==> src/rtl/spi_shift_master_pkg.sv <==
// spi_shift_master_pkg: shared state encoding and SPI mode-0 constants for the shift master
package spi_shift_master_pkg;
  typedef enum logic [1:0] {IDLE = 2'd0, SETUP = 2'd1, SHIFT = 2'd2, HOLD = 2'd3} state_t;
  localparam int SPI_DATA_W = 32;
  localparam int SPI_NUM_CS = 4;
  localparam logic SPI_MODE0_CPOL = 1'b0;
  localparam logic SPI_MODE0_CPHA = 1'b0;
  function automatic int spi_latency(input int clk_div, input int data_w);
    return (2 * data_w + 2) * clk_div;
  endfunction
endpackage

==> src/rtl/spi_half_period_timer.sv <==
// spi_half_period_timer: CLK_DIV-cycle counter with restart and a one-cycle tick at terminal count
module spi_half_period_timer
  import spi_shift_master_pkg::*;
#(
  parameter int CLK_DIV = 4
) (
  input  logic clk_i,
  input  logic reset_n_i,
  input  logic restart,
  output logic tick
);
  logic [7:0] cnt;
  assign tick = cnt == 8'(CLK_DIV - 1);
  always_ff @(posedge clk_i)
    if (!reset_n_i || restart || tick) cnt <= '0;
    else cnt <= cnt + 1'b1;
endmodule

==> src/rtl/spi_shift_master.sv <==
// spi_shift_master: single full-duplex SPI mode-0 transfer engine, MSB first, rising-edge start
module spi_shift_master
  import spi_shift_master_pkg::*;
#(
  parameter int CLK_DIV = 4,
  parameter int DATA_W  = SPI_DATA_W,
  parameter int NUM_CS  = SPI_NUM_CS
) (
  input  logic              clk_i,
  input  logic              reset_n_i,
  input  logic [DATA_W-1:0] spi_dat_i,
  input  logic              spi_start_i,
  input  logic [1:0]        spi_sel_i,
  output logic [DATA_W-1:0] spi_dat_o,
  output logic              spi_done_o,
  output logic              sclk_o,
  output logic              mosi_o,
  input  logic              miso_i,
  output logic [NUM_CS-1:0] cs_n_o
);
  localparam int HW = $clog2(2 * DATA_W);
  localparam logic [HW-1:0] LAST = HW'(2 * DATA_W - 1);
  localparam logic [HW-1:0] LAST_FALL = HW'(2 * DATA_W - 2);
  state_t state, state_next;
  logic start_q, start_edge, restart, tick;
  logic [DATA_W-1:0] tx, rx;
  logic [1:0] sel;
  logic [HW-1:0] hcnt;
  assign start_edge = spi_start_i && !start_q;
  assign cs_n_o = (state == IDLE) ? '1 : ~(NUM_CS'(1) << sel);
  spi_half_period_timer #(.CLK_DIV(CLK_DIV)) u_timer (
    .clk_i(clk_i),
    .reset_n_i(reset_n_i),
    .restart(restart),
    .tick(tick)
  );
  always_ff @(posedge clk_i)
    if (!reset_n_i) state <= IDLE;
    else state <= state_next;
  always_comb begin
    state_next = (state == IDLE && start_edge) ? SETUP :
                 (state == SETUP && tick) ? SHIFT :
                 (state == SHIFT && tick && !sclk_o && hcnt == LAST) ? HOLD :
                 (state == HOLD && tick) ? IDLE : state;
    restart = state_next != state;
  end
  always_ff @(posedge clk_i) begin
    if (!reset_n_i) begin
      start_q    <= 1'b0;
      sclk_o     <= SPI_MODE0_CPOL;
      mosi_o     <= 1'b0;
      spi_done_o <= 1'b0;
      spi_dat_o  <= '0;
      tx         <= '0;
      rx         <= '0;
      sel        <= '0;
      hcnt       <= '0;
    end else begin
      start_q <= spi_start_i;
      if (state == IDLE && start_edge) begin
        tx         <= spi_dat_i;
        sel        <= spi_sel_i;
        mosi_o     <= spi_dat_i[DATA_W-1];
        spi_done_o <= 1'b0;
      end
      if (state == SETUP && tick) begin
        sclk_o <= 1'b1;
        rx     <= {rx[DATA_W-2:0], miso_i};
        hcnt   <= '0;
      end
      // even half-periods end on a falling edge, odd ones on a rising edge
      if (state == SHIFT && tick) begin
        hcnt <= hcnt + 1'b1;
        if (sclk_o) begin
          sclk_o <= 1'b0;
          if (hcnt != LAST_FALL) begin
            tx     <= {tx[DATA_W-2:0], 1'b0};
            mosi_o <= tx[DATA_W-2];
          end
        end else if (hcnt != LAST) begin
          sclk_o <= 1'b1;
          rx     <= {rx[DATA_W-2:0], miso_i};
        end
      end
      if (state == HOLD && tick) begin
        mosi_o     <= 1'b0;
        spi_dat_o  <= rx;
        spi_done_o <= 1'b1;
      end
    end
  end
endmodule

==> config.mk <==
export PLATFORM = asap7
export DESIGN_NAME = spi_shift_master
export DESIGN_NICKNAME = d
export VERILOG_FILES = /design/src/rtl/spi_shift_master_pkg.sv /design/src/rtl/spi_half_period_timer.sv /design/src/rtl/spi_shift_master.sv
export SDC_FILE = /design/constraint.sdc
export NUM_CORES = 1
export LEC_CHECK = 0
export ABC_AREA = 1
export BUFFER_PORTS_ARGS = -buffer_cell BUFx3_ASAP7_75t_R
export CORE_ASPECT_RATIO = 1.75
export CORE_UTILIZATION = 40
export CORNER = BC
export CTS_CLUSTER_SIZE = 24
export DETAILED_ROUTE_END_ITERATION = 8
export GPL_ROUTABILITY_DRIVEN = 0
export PLACE_DENSITY = 0.66
export SYNTH_ARGS = -nofsm -noshare
export SYNTH_HDL_FRONTEND = slang
export SYNTH_HIERARCHICAL = 1
export SYNTH_MINIMUM_KEEP_SIZE = 0
export SYNTH_SLANG_ARGS = --single-unit
==> constraint.sdc <==
# times in ps, capacitances in fF
create_clock -name clk_i -period 420 [get_ports clk_i]
set_clock_uncertainty 15 [all_clocks]
set_input_delay 21 -clock clk_i [delete_from_list [all_inputs] [get_ports clk_i]]
set_output_delay 21 -clock clk_i [all_outputs]
set_load 1 [all_outputs]
Yosys cells after proc, flatten, opt, wreduce, memory -nomap -nowiden
Index checks and enable logic that the tools add are counted.
{"block": "op_classes", "add_sub_neg": 2, "n_eq_ne": 8, "shift": 1, "muxes": 25, "bitwise_logic": 2, "reduce_logical": 16}
{"cell": "two-way mux 32 bit", "n": 8}
{"cell": "two-way mux 6 bit", "n": 2}
{"cell": "!= test 6 bit (second input constant)", "n": 2}
{"cell": "two-way mux 1 bit", "n": 10}
{"cell": "adder 8 x 1 -> 8 bit (second input constant)", "n": 1}
{"cell": "== test 8 x 2 -> 1 bit (second input constant)", "n": 1}
{"cell": "two-way mux 2 bit", "n": 4}
{"cell": "logical AND 1 bit", "n": 7}
{"cell": "adder 6 x 1 -> 6 bit (second input constant)", "n": 1}
{"cell": "== test 6 bit (second input constant)", "n": 1}
{"cell": "== test 2 bit (second input constant)", "n": 2}
{"cell": "two-way mux 4 bit", "n": 1}
{"cell": "NOT 4 bit", "n": 1}
{"cell": "nonzero test 2 bit", "n": 2}
{"cell": "<< shifter 1 x 2 -> 4 bit (first input constant)", "n": 1}
{"cell": "logical NOT 1 bit", "n": 3}
{"cell": "== test 2 x 1 -> 1 bit (second input constant)", "n": 1}
{"cell": "logical NOT 2 bit", "n": 1}
{"cell": "logical OR 1 bit", "n": 2}
{"cell": "!= test 2 bit", "n": 1}
{"cell": "OR reduction 2 bit", "n": 1}
{"cell": "NOT 1 bit", "n": 1}
{"block": "word_totals", "register_bits": 118, "word_cells": 65}

Depth between registers and ports, before layout
Gate-level depths: netlist of run 1.
{"block": "logic_depth", "word_depth": 10, "mapped_depth": 12, "ltp_nobuf": 12}

Hierarchy
The synthesis of run 1 kept the hierarchy.
{"module": "spi_shift_master", "instances": 1, "cells_each": 614, "area_each_um2": 75.860, "seq_area_each_um2": 31.784}
{"module": "spi_half_period_timer", "instances": 1, "cells_each": 53, "area_each_um2": 6.532, "seq_area_each_um2": 2.333}

Worst setup path before layout of run 1
Ideal clock, no wire load.
{"block": "synth_path", "path_kind": "flip-flop to flip-flop", "from": "register u_timer.cnt[0]", "to": "register u_timer.cnt[5]", "setup_time_ps": 13.3, "t_arrival_ps": 235.7, "slack_ps": 155.9, "stages_incl_launch_ff": 13, "n_path_buf": 1, "synth_period_minus_slack_ps": 264.1, "path_cell_list": "DFFHQNx1 NOR2x2 AND3x1 AND2x2 INVx2 NOR2x1 NAND2x1 BUFx3 AOI21x1 XOR2x2 NOR2x1 OAI21x1 AOI21x1"}
{"block": "synth_between", "elab_chain_cells": 10}
{"element": "start: declaration", "line_no": "spi_half_period_timer.sv:12", "rtl": "logic [7:0] cnt;"}
{"element": "start signal: assignment", "line_no": "spi_half_period_timer.sv:16", "rtl": "else cnt <= cnt + 1'b1;"}
{"element": "== test 8 x 2 -> 1 bit (*)", "line_no": "spi_half_period_timer.sv:13", "rtl": "assign tick = cnt == 8'(CLK_DIV - 1);"}
{"element": "net tick", "line_no": "spi_shift_master.sv:25", "rtl": "logic start_q, start_edge, restart, tick;"}
{"element": "logical AND 1 bit (3 in a row)", "line_no": "spi_shift_master.sv:43", "rtl": "(state == SHIFT && tick && !sclk_o && hcnt == LAST) ? HOLD :"}
{"element": "two-way mux 2 bit", "line_no": "spi_shift_master.sv:43"}
{"element": "two-way mux 2 bit (*)", "line_no": "spi_shift_master.sv:42", "rtl": "(state == SETUP && tick) ? SHIFT :"}
{"element": "two-way mux 2 bit (*)", "line_no": "spi_shift_master.sv:41", "rtl": "state_next = (state == IDLE && start_edge) ? SETUP :"}
{"element": "!= test 2 bit (*)", "line_no": "spi_shift_master.sv:45", "rtl": "restart = state_next != state;"}
{"element": "net restart", "line_no": "spi_shift_master.sv:25"}
{"element": "logical OR 1 bit (*) (2 in a row)", "line_no": "spi_half_period_timer.sv:15", "rtl": "if (!reset_n_i || restart || tick) cnt <= '0;"}
The timed path passes the listed nets; every way through them passes the cells marked *.
A chain may end at the register's enable or synchronous reset.

Final worst setup path of run 1
{"block": "layout_path", "from": "register u_timer.cnt[0]", "to": "register rx[0]"}
{"block": "layout_between", "elab_chain_cells": 6}
{"element": "== test 8 x 2 -> 1 bit (*)", "line_no": "spi_half_period_timer.sv:13"}
{"element": "net tick", "line_no": "spi_shift_master.sv:25"}
{"element": "logical AND 1 bit", "line_no": "spi_shift_master.sv:66", "rtl": "if (state == SETUP && tick) begin"}
{"element": "two-way mux 32 bit", "line_no": "spi_shift_master.sv:66"}
{"element": "two-way mux 32 bit", "line_no": "spi_shift_master.sv:80", "rtl": "end else if (hcnt != LAST) begin"}
{"element": "two-way mux 32 bit", "line_no": "spi_shift_master.sv:74", "rtl": "if (sclk_o) begin"}
{"element": "two-way mux 32 bit (*)", "line_no": "spi_shift_master.sv:72", "rtl": "if (state == SHIFT && tick) begin"}
{"element": "end signal: assignment", "line_no": "spi_shift_master.sv:68", "rtl": "rx <= {rx[DATA_W-2:0], miso_i};"}
{"element": "end signal: assignment", "line_no": "spi_shift_master.sv:82", "rtl": "rx <= {rx[DATA_W-2:0], miso_i};"}
{"element": "end: declaration", "line_no": "spi_shift_master.sv:26", "rtl": "logic [DATA_W-1:0] tx, rx;"}
Marks and branches as above.

==> summary.md, run 1 <==
| Metric | Value |
|---|---|
| Layout area overhead | `26.9%` |
| Top Layer Used | `M5` |
| Total gr overflow | `0` |
| Ports | `between 70 and 80` |
| Clock sinks | `between 100 and 150` |
| Slowest Stage Delay on Critical Path | `about 67 ps` |
| Post-Synthesis Cells | `~670` |
| FF+latch count, synth | `117` |
| # setup viols final | `0` |
| Synth Warn # | `33` |
| Sequential fraction of the synthesis area | `0.414` |
| Cell Pwr Density | `between 10000 and 15000 nW/um^2` |
| Max Cap Viol | `0` |
| Fill cells | `around 1.0k` |
| Worst slew pin tran | `roughly 180 ps` |
| CP Class | `reg2reg` |
| Clock insertion delay at the later pin of the skew report | `61 ps` |
| Final Hold Vio Count | `0` |
| CTS tree | `done` |
| Hold Path Class | `in2reg` |
| Nature of the critical path startpoint | `flop` |
| CTS max path bufs | `2` |
| Setup crit end kind | `flop` |
| Post-Route WL | `about 1.5 mm` |
| Mapped Nets | `a little over 700` |
| F_max | `~3400 MHz` |
| Multi-input gate area | `around 39 um^2` |
| Leak | `68.2 nW` |
| Slew HR | `0.435` |
| Share of cells above drive strength 1 | `0.414` |
| WHS | `between 4 and 5 ps` |
| CTS root buf | `BUFx4` |
| DR WL M4 | `81 um` |
| Nets | `883` |
| Yosys cell types | `23` |
| Slowest CP cell | `OA21x2` |
| Num rows | `70` |
| Placeable Area | `204 um^2` |
| First DRT Iteration DRCs | `73` |
| Post-Place Cell Area | `~90 um^2` |
| Final cycle utilization of the critical path | `0.705` |
| Chip width | `roughly 13 um` |
| DP HPWL | `1.02 mm` |
| Critical Path RT | `457 ps` |
| Post-Syn Area | `just over 80 um^2` |
| DRT Pass-1 Iters | `2` |
| M3 Wirelength | `836 um` |
| Drc violations | `0` |
| Status | `finished, final reports clean` |
| First-pass GRT wire length | `~2.6 mm` |
| DRT antenna net count | `0` |
| Postcts setup bufs | `0` |
| Avg Vias per Cell | `~5.7` |
| Register area | `34.1 um^2` |
| Total vias in the final route | `between 5k and 6k` |
| Clock-pin slew on the worst setup and hold paths | `10 ps` |
| Vias in the first global route | `about 6.0k` |
| Setup TNS Final | `0 ps` |
| Worst EP arrival | `between 300 and 400 ps` |
| Fin. max-slew vios | `0` |
| Fin area | `between 100 and 150 um^2` |
| M2 WL | `roughly 570 um` |
| Crit Path Max Fanout | `32` |
| Crit path time final | `about 300 ps` |
| N_diodes | `0` |
| Drt wl/cell | `about 1.5 um` |
| Die area | `around 270 um^2` |
| Largest net degree at the start of global routing | `42` |
| Num CTS Buffers | `17` |
| Crit-path cells | `NOR2x2 -> AND3x1 -> AND2x2 -> INVx2 -> NOR2x1 -> NAND2x1 -> OA21x2 -> OAI21x1 -> BUFx2 -> NOR2x1 -> BUFx2` |
| Die Ht | `between 20 and 25 um` |
| Peak VDD IR | `5180 uV` |
| Synthesized area per cell | `0.124 um^2` |
| Initial Util | `0.404` |
| H-Tree Depth | `4` |
| IO buf count | `76` |
| RSZ-0062 raised after global routing | `no` |
| Total GRT Usage | `0.0735` |
-- cell usage after synthesis --
cell,count,area [um^2]
AND2x2,43,3.76
NAND3x1,3,0.481
NOR2x2,3,0.437
BUFx6f,9,1.31
XOR2x2,2,0.321
AOI21x1,69,8.05
BUFx2,21,1.53
NOR3x1,1,0.160
NAND2x2,1,0.146
AO21x1,8,0.700
AND3x1,39,3.41
OR3x1,2,0.175
OA21x2,74,7.55
AOI221x1,1,0.204
NOR2x1,55,4.81
NAND2x1,51,4.46
BUFx3,8,0.700
OAI21x1,36,4.20
XNOR2x2,3,0.481
DFFHQNx1,117,34.1
INVx2,1,0.0583
OA211x2,1,0.117
INVx1,119,5.21
-- critical path, delay by kind of cell (launching register included) --
family / cells / cell delay [ps]
buf+inv: 3 / 40
compound gates: 2 / 80
simple gates: 6 / 93
flops: 1 / 48
-- cell usage in the layout (no fill, tap or decap) --
cell / n
OAI21x1: 36
NAND2x1: 51
AO21x1: 8
XNOR2x2: 3
BUFx12: 4
XOR2x2: 2
INVx3: 3
OA211x2: 1
AND2x2: 43
OA21x2: 74
BUFx10: 16
INVx1: 119
AOI21x1: 69
BUFx24: 3
NAND2x2: 1
NOR2x2: 3
DFFHQNx1: 117
BUFx3: 82
INVx2: 1
BUFx4: 1
NOR3x1: 1
BUFx2: 115
NAND3x1: 3
AOI221x1: 1
OR3x1: 2
AND3x1: 39
NOR2x1: 55
BUFx4f: 2
-- kinds of logic (layout without fill, tap and decap cells) --
family	after synthesis	count (layout)	synth area share
AND/OR/NAND/NOR	198	198	0.217
AO/OA/AOI/OAI	189	189	0.253
buffers and inverters	158	346	0.107
flip-flops	117	117	0.414
XOR/XNOR	5	5	0.00973
-- routing by layer --
metal	GRT usage	vias up
M4	0.0208	51
M1	-	2444
M7	0	-
M6	0	0
M2	0.140	3045
M5	0.0236	0
M3	0.169	165
-- state kept, by name, summed over array words and instances (netlist names) --
name         count
spi_done_o       1
sel              2
u_timer/cnt      8
spi_dat_o       32
rx              32
sclk_o           1
state            2
hcnt             6
mosi_o           1
tx              31
start_q          1
-- repair_timing --
item,4_1_cts,5_1_grt
resized for setup,0,0
endpoints found under the hold margin,63,0
hold buffers,115,0
endpoints found under the setup margin,0,0
-- where the power goes --
group / internal, mW / switching (mW) / total (mW) / leakage, nW
Clock: 0.398 / 0.178 / 0.575 / 5.81
Sequential: 0.436 / 0.00559 / 0.442 / 19.2
Combinational: 0.0632 / 0.0592 / 0.122 / 43.2
-- layout make-up --
cell class	instances	share of cell area
Timing Repair Buffer	197	0.149
Inverter	120	0.0503
Clock buffer	26	0.0559
Sequential cell	117	0.326
Tap cell	140	0.0390
Clock inverter	3	0.00209
Multi-Input combinational cell	392	0.377
-- path summary, 6_finish.rpt --
path / from / to / slack [ps] / cells past startpoint
worst max-delay path: u_timer/cnt[0] / rx[0] / 124 / 11
worst min-delay path: spi_dat_i[5] / tx[5] / 5 / 7
worst max register to register: u_timer/cnt[0] / rx[0] / 124 / 11
worst min register to register: rx[31] / spi_dat_o[31] / 21 / 1
-- per-stage QoR --
| stage | worst slack (ps) | total power, mW | util | cells |
|---|---|---|---|---|
| after floorplan | 156 | 0.537 | - | 667 |
| after global placement | 137 | 0.551 | 0.441 | 851 |
| after detailed placement | 132 | 0.552 | 0.441 | 851 |
| after CTS | 125 | 1.15 | 0.512 | 995 |
| after global routing | 116 | 1.17 | 0.512 | 995 |
| final | 124 | 1.14 | 0.512 | 995 |
Power figures use the tool's default switching activity.
==> run 2: changes to the inputs <==
Settings changed: PLACE_DENSITY 0.66 to 0.68.
Clock period 420 ps to 260 ps, I/O delays scaled along.
==> run 2 against run 1 <==
  * Critical path depth increased by 1
  * Largest cell class unchanged
  * Setup slack got worse by 120 ps
  * Routed wire length is 3.0% higher
  * Core utilization increased by 3.0 points
  * Critical path type unchanged
  * Total power increased by 67%
  * Critical endpoint is now u_timer/cnt[6]
  * Non-clock buffer count is 61 higher
  * Sequential cell count stayed put
  * Die area unchanged
  * Final cell count is 6.4% higher
  * Sequential share of layout area shrank 1.8 points
==> summary.md, run 2 (synthesis gave the netlist of run 1 again) <==
| Metric | Value |
|---|---|
| Final cycle utilization of the critical path | `0.997` |
| First-pass GRT wire length | `between 2 and 3 mm` |
| Biggest registers after layout | `rx x32, spi_dat_o x32, tx x31` |
| First DRT Iteration DRCs | `100` |
| F_max | `~3900 MHz` |
| Leak | `around 75 nW` |
| Hold Path Class | `in2reg` |
| Crit path time final | `between 200 and 300 ps` |
| Commonest non-fill, non-tap cell in the layout | `BUFx2` |
| Avg Vias per Cell | `between 5 and 6` |
| Largest net degree at the start of global routing | `43` |
| Worst EP arrival | `between 200 and 300 ps` |
| Critical Path RT | `~300 ps` |
| CTS max path bufs | `2` |
| Chip width | `approximately 13 um` |
| DR WL M4 | `about 84 um` |
| Num CTS Buffers | `17` |
| Fin. max-slew vios | `0` |
| Most frequent cells in the layout | `153 x BUFx2, 119 x INVx1, 117 x DFFHQNx1, 101 x BUFx3, 74 x OA21x2` |
| CTS tree | `done` |
| IO buf count | `76` |
| Die Ht | `21.0 um` |
| M2 WL | `between 500 and 600 um` |
| Crit Path Max Fanout | `8` |
| Clock-pin slew on the worst setup and hold paths | `14 ps` |
| Clock insertion delay at the later pin of the skew report | `between 60 and 70 ps` |
| Clock sinks | `between 100 and 150` |
| M3 Wirelength | `roughly 900 um` |
| Worst slew pin tran | `around 120 ps` |
| Max Cap Viol | `0` |
| Cell Pwr Density | `about 17000 nW/um^2` |
| H-Tree Depth | `4` |
| Placeable Area | `about 200 um^2` |
| Slew HR | `0.638` |
| Nets | `~940` |
| Layout area overhead | `34.2%` |
| Share of cells above drive strength 1 | `0.457` |
| Fill cells | `roughly 1k` |
| Post-Place Cell Area | `around 92 um^2` |
| Die area | `between 200 and 300 um^2` |
| Num rows | `70` |
| DRT Pass-1 Iters | `4` |
| DRT antenna net count | `0` |
| Final Hold Vio Count | `0` |
| Total gr overflow | `0` |
| Drc violations | `0` |
| Fin area | `~110 um^2` |
| Total vias in the final route | `about 6.0k` |
| DP HPWL | `about 1.1 mm` |
| Post-Route WL | `approximately 1.6 mm` |
| Final Util | `0.542` |
| # setup viols final | `0` |
| Post-placement cell count | `between 800 and 900` |
| RSZ-0062 raised after global routing | `yes` |
| Total power | `1.91 mW` |
| Peak VDD IR | `10500 uV` |
| Setup crit end kind | `flop` |
| Nature of the critical path startpoint | `flop` |
| CTS root buf | `BUFx4` |
| Vias in the first global route | `6301` |
| CP Class | `reg2reg` |
| N_diodes | `0` |
| Ports | `between 70 and 80` |
| Status | `finished, final reports clean` |
| Setup TNS Final | `0 ps` |
| Initial Util | `0.404` |
| Final non-filler cell total | `roughly 1.1k` |
| Drt wl/cell | `approximately 1.5 um` |
| Total GRT Usage | `0.0759` |
[run 2: changes by cell type in the layout (fill, tap and decap cells not counted), moves of 2 or more]
| cell | change |
|---|---|
| CKINVDCx5p33 | +2 |
| BUFx3 | +19 |
| INVx5 | +4 |
| BUFx12 | -2 |
| BUFx2 | +38 |
| BUFx6f | +4 |
[run 2: layer usage]
metal	global-route usage	part of all wire
M4	0.0194	0.053
M3	0.173	0.55
M5	0.0266	0.036
M6	0	0
M7	0	0
M2	0.146	0.36
[run 2: repair_timing]
item | CTS | global route
setup buffers | 0 | 3
gates resized for setup | 0 | 2
endpoints found under the setup margin | 0 | 8
hold endpoints to repair | 68 | 0
hold buffers | 152 | 0
[run 2: final timing paths]
check	startpoint	to	slack [ps]	cells after the start
setup / recovery	u_timer/cnt[5]	u_timer/cnt[6]	0.8	12
hold / removal	reset_n_i	spi_done_o	5	5
setup reg to reg	u_timer/cnt[5]	u_timer/cnt[6]	0.8	12
hold reg to reg	rx[31]	spi_dat_o[31]	21	1
[run 2: final cells by class]
cell class / count / area [um^2] / share of cell area
flip-flops and latches: 117 / 34.1 / 0.308
clock buffers: 24 / 5.66 / 0.0511
well taps: 140 / 4.08 / 0.0369
clock inverters: 8 / 1.20 / 0.0108
inverters: 120 / 5.28 / 0.0477
multi-input cells: 392 / 39.7 / 0.359
repair buffers: 258 / 20.6 / 0.186
[run 2: where the power goes]
| group | switching (mW) | total [mW] | internal [mW] | leakage [nW] |
|---|---|---|---|---|
| Sequential | 0.00730 | 0.711 | 0.704 | 19.2 |
| Combinational | 0.102 | 0.219 | 0.117 | 49.4 |
| Clock | 0.328 | 0.975 | 0.647 | 6.15 |
[run 2: per-stage QoR]
step                hold slack, ps  setup WS (ps)
floorplan                    0.964          0.131
global placement              13.6           8.73
detailed placement            14.3           5.20
CTS                           1.58          0.506
global route                  3.12          -7.52
finish                        4.61          0.849
[run 2: worst max-delay path, stage by stage (launching register included)]
cell      delay, ps
DFFHQNx1         39
AND2x2           20
AND3x1           11
AND2x2           16
INVx3             9
NOR2x2           12
NAND3x2          19
OAI21x1          10
AOI21x1          12
XOR2x2           23
NOR2x1           10
OAI21x1          27
AOI21x1          16
==> run 3: changes to the inputs <==
Settings changed: CORE_MARGIN set to 2, SYNTH_HIERARCHICAL 1 to unset, SYNTH_MINIMUM_KEEP_SIZE 0 to unset.
==> run 3 against run 2 <==
  * Core utilization is 0.63 points higher
  * Sequential share of layout area is 0.090 points higher
  * Total power is 1.2% higher
  * Routed wire length is 2.0% higher
  * Combinational power hardly changed
  * Sequential cell count stayed put
  * Via count is 4.3% lower
  * Non-clock buffer count is 6 lower
  * Critical path type unchanged
  * Largest cell class unchanged
  * Largest power group unchanged
==> summary.md, run 3 <==
| Metric | Value |
|---|---|
| # setup viols final | `0` |
| Largest family of logic cells by synthesized area | `compound AO/OA/AOI/OAI gates` |
| Cell with the most instances after synthesis | `DFFHQNx1` |
| WHS | `about 2.4 ps` |
| Clock-pin slew on the worst setup and hold paths | `between 10 and 15 ps` |
| Post-Syn Area | `~83 um^2` |
| Cell Pwr Density | `approximately 17000 nW/um^2` |
| Grt peak-use layer | `M3` |
| R2r endpoint | `tx[17]` |
| Final Hold Vio Count | `0` |
| Post-Synthesis Cells | `roughly 630` |
| Post-synthesis simple-gate area fraction | `0.226` |
| Crit-path cells | `NAND2x1 -> NOR2x2 -> BUFx6f -> NOR2x1 -> AO21x1 -> BUFx2 -> NOR2x1 -> BUFx2 -> AOI211x1` |
| Largest net degree at the start of global routing | `42` |
| Total GRT Usage | `0.0591` |
| Synth top cells by count | `117 x DFFHQNx1, 93 x NOR2x1, 85 x INVx1` |
| First DRT Iteration DRCs | `roughly 150` |
| Crit Path Max Fanout | `about 40` |
| Total gr overflow | `0` |
| Sequential power share | `0.375` |
| F_max | `slightly above 4000 MHz` |
| R2R setup slack | `14 ps` |
| FF+latch count, synth | `about 120` |
| Adder-cell area share of the yosys netlist | `0` |
| Critical Path RT | `approximately 290 ps` |
| Max Cap Viol | `0` |
| CP Class | `reg2reg` |
| Synth area leaders | `DFFHQNx1 41%, NOR2x1 9.8%, AOI211x1 6.3%` |
| Yosys cell types | `25` |
| Placeable Area | `about 200 um^2` |
| Leak | `between 70 and 80 nW` |
| Clock insertion delay at the later pin of the skew report | `roughly 60 ps` |
| Multi-input gate area | `roughly 42 um^2` |
| Final cycle utilization of the critical path | `0.947` |
| N_diodes | `0` |
| Crit path time final | `between 200 and 250 ps` |
| Synthesized area per cell | `roughly 0.13 um^2` |
| CTS tree | `done` |
| H-Tree Depth | `4` |
| Num CTS Buffers | `17` |
| Nature of the critical path startpoint | `flop` |
| Most frequent cells in the layout | `159 x BUFx2, 117 x DFFHQNx1, 91 x NOR2x1, 89 x BUFx3, 84 x INVx1` |
| Register area | `roughly 34 um^2` |
| Synth Warn # | `1` |
| CTS root buf | `BUFx4` |
| Peak VDD IR | `approximately 9000 uV` |
| Worst Hold End | `u_timer.cnt[5]` |
| DRT Pass-1 Iters | `4` |
| Slowest Stage Delay on Critical Path | `~52 ps` |
| Comb pwr share | `0.115` |
| Layout area overhead | `33.3%` |
| IO buf count | `76` |
| DRT antenna net count | `0` |
| RSZ-0062 raised after global routing | `no` |
| Setup crit end kind | `flop` |
| Most used flip-flop cell after synthesis | `DFFHQNx1` |
| Die Ht | `around 23 um` |
| Commonest non-fill, non-tap cell in the layout | `BUFx2` |
| Share of cells above drive strength 1 | `0.464` |
| Drc violations | `0` |
| Sequential fraction of the synthesis area | `0.412` |
| Fill cells | `about 960` |
| Num rows | `69` |
| M2 Usage GRT | `0.107` |
| DP HPWL | `1.03 mm` |
| Mapped Nets | `~670` |
| Die area | `~340 um^2` |
| NetSw | `between 400 and 500 uW` |
| CTS max path bufs | `2` |
| R2R cell count | `9` |
| Total vias in the final route | `slightly below 6k` |
| Fin. max-slew vios | `0` |
| Worst r2r src | `state[1]` |
| Clock power frac | `0.511` |
| M4 usage | `0.0210` |
| Slowest CP cell | `DFFHQNx1` |
| Share of the synthesized area in the top cell type | `0.412` |
| Slew HR | `0.562` |
| Biggest registers after layout | `rx x32, spi_dat_o x32, tx x31` |
| Drt wl/cell | `between 1.5 and 2 um` |
| Hold Path Class | `in2reg` |
| Post-synthesis compound-gate area fraction | `0.263` |
| Hold wc startpoint | `reset_n_i` |
| Hold path depth | `7` |
| Avg Vias per Cell | `5.71` |
| Post-synthesis xor/xnor area fraction | `0.0116` |
| Clock sinks | `about 120` |
| Setup TNS Final | `0 ps` |
| Worst slew pin tran | `140 ps` |
| Nets | `~900` |
| Ports | `77` |
| Chip width | `between 10 and 15 um` |
| Initial Util | `0.411` |
| GR Util M3 | `0.131` |
| Pint | `1.52 mW` |
| Post-Route WL | `between 1.5 and 2 mm` |
| Net Sw Frac | `0.211` |
| First-pass GRT wire length | `2.71 mm` |
| Yosys top cell by area | `DFFHQNx1` |
| Worst EP arrival | `between 200 and 300 ps` |
| Status | `finished, final reports clean` |
| Ys async rst share | `0` |
| Vias in the first global route | `~5.9k` |
==> run 3: kinds of logic (layout without fill, tap and decap cells) <==
kind of cell,after synthesis,count (layout)
and+or+nand+nor,193,193
AOI/OAI and AO/OA,186,186
buffers and inverters,127,370
DFF,117,117
xor gates and xnor gates,6,6
==> run 3: power groups by stage <==
| stage | clock network [mW] | logic [mW] | registers, mW |
|---|---|---|---|
| 2_1_floorplan | 0 | 0.120 | 0.740 |
| 3_3_place_gp | 0 | 0.145 | 0.741 |
| 3_5_place_dp | 0 | 0.147 | 0.742 |
| 4_1_cts | 0.994 | 0.214 | 0.722 |
| 5_1_grt | 1.02 | 0.232 | 0.722 |
| 6_report | 0.984 | 0.221 | 0.722 |
==> run 3: final cells by class <==
class / count / area share
timing repair buffer: 252 / 0.182
inverter: 87 / 0.0350
sequential: 117 / 0.309
clock inverter: 1 / 0.000661
clock buffer: 30 / 0.0582
tap: 138 / 0.0365
multi-input combinational: 385 / 0.379
==> run 3: per-layer routing <==
layer | vias up | share of wire | wire, um
M1 | 2460 | - | -
M2 | 3028 | 0.35 | 562
M3 | 202 | 0.54 | 870
M4 | 69 | 0.063 | 102
M5 | 2 | 0.045 | 72
M6 | 2 | 0 | 0
M7 | - | 0.0025 | 4
==> run 3: how the worst max path moves through the flow <==
stage               slack [ps]  depth (start not counted)  endpoint      startpoint
floorplan                   42                          9    rx[10]  u_timer.cnt[0]
global placement            27                          8     rx[8]  u_timer.cnt[0]
detailed placement          21                          8    rx[10]  u_timer.cnt[0]
CTS                          8                          9    tx[16]        state[1]
global route               0.1                          9    tx[24]        state[1]
finish                      14                          9    tx[17]        state[1]
==> run 3: worst max-delay path: cells and delay by family (launching register included) <==
kind	cells	cell delay [ps]
AOI/OAI and AO/OA	2	24
DFF	1	52
buffers and inverters	3	56
and+or+nand+nor	4	71
==> run 3: what timing repair did <==
action                     4_1_cts  5_1_grt
hold endpoints to repair        93        0
hold buffers                   158        0
setup endpoints to repair        0       25
resized for setup                0        1
setup buffers                    0        4
==> run 3: metrics by stage <==
step / utilization / cell area (um^2) / worst slack, ps / instances / power (mW)
finish: 0.548 / 110 / 13.8 / 1010 / 1.93
global route: 0.548 / 110 / 0.120 / 1010 / 1.97
CTS: 0.546 / 110 / 8.47 / 1006 / 1.93
detailed placement: 0.456 / 91.8 / 21.1 / 817 / 0.888
global placement: 0.456 / 91.8 / 26.6 / 817 / 0.886
floorplan: - / 82.7 / 42.0 / 629 / 0.860
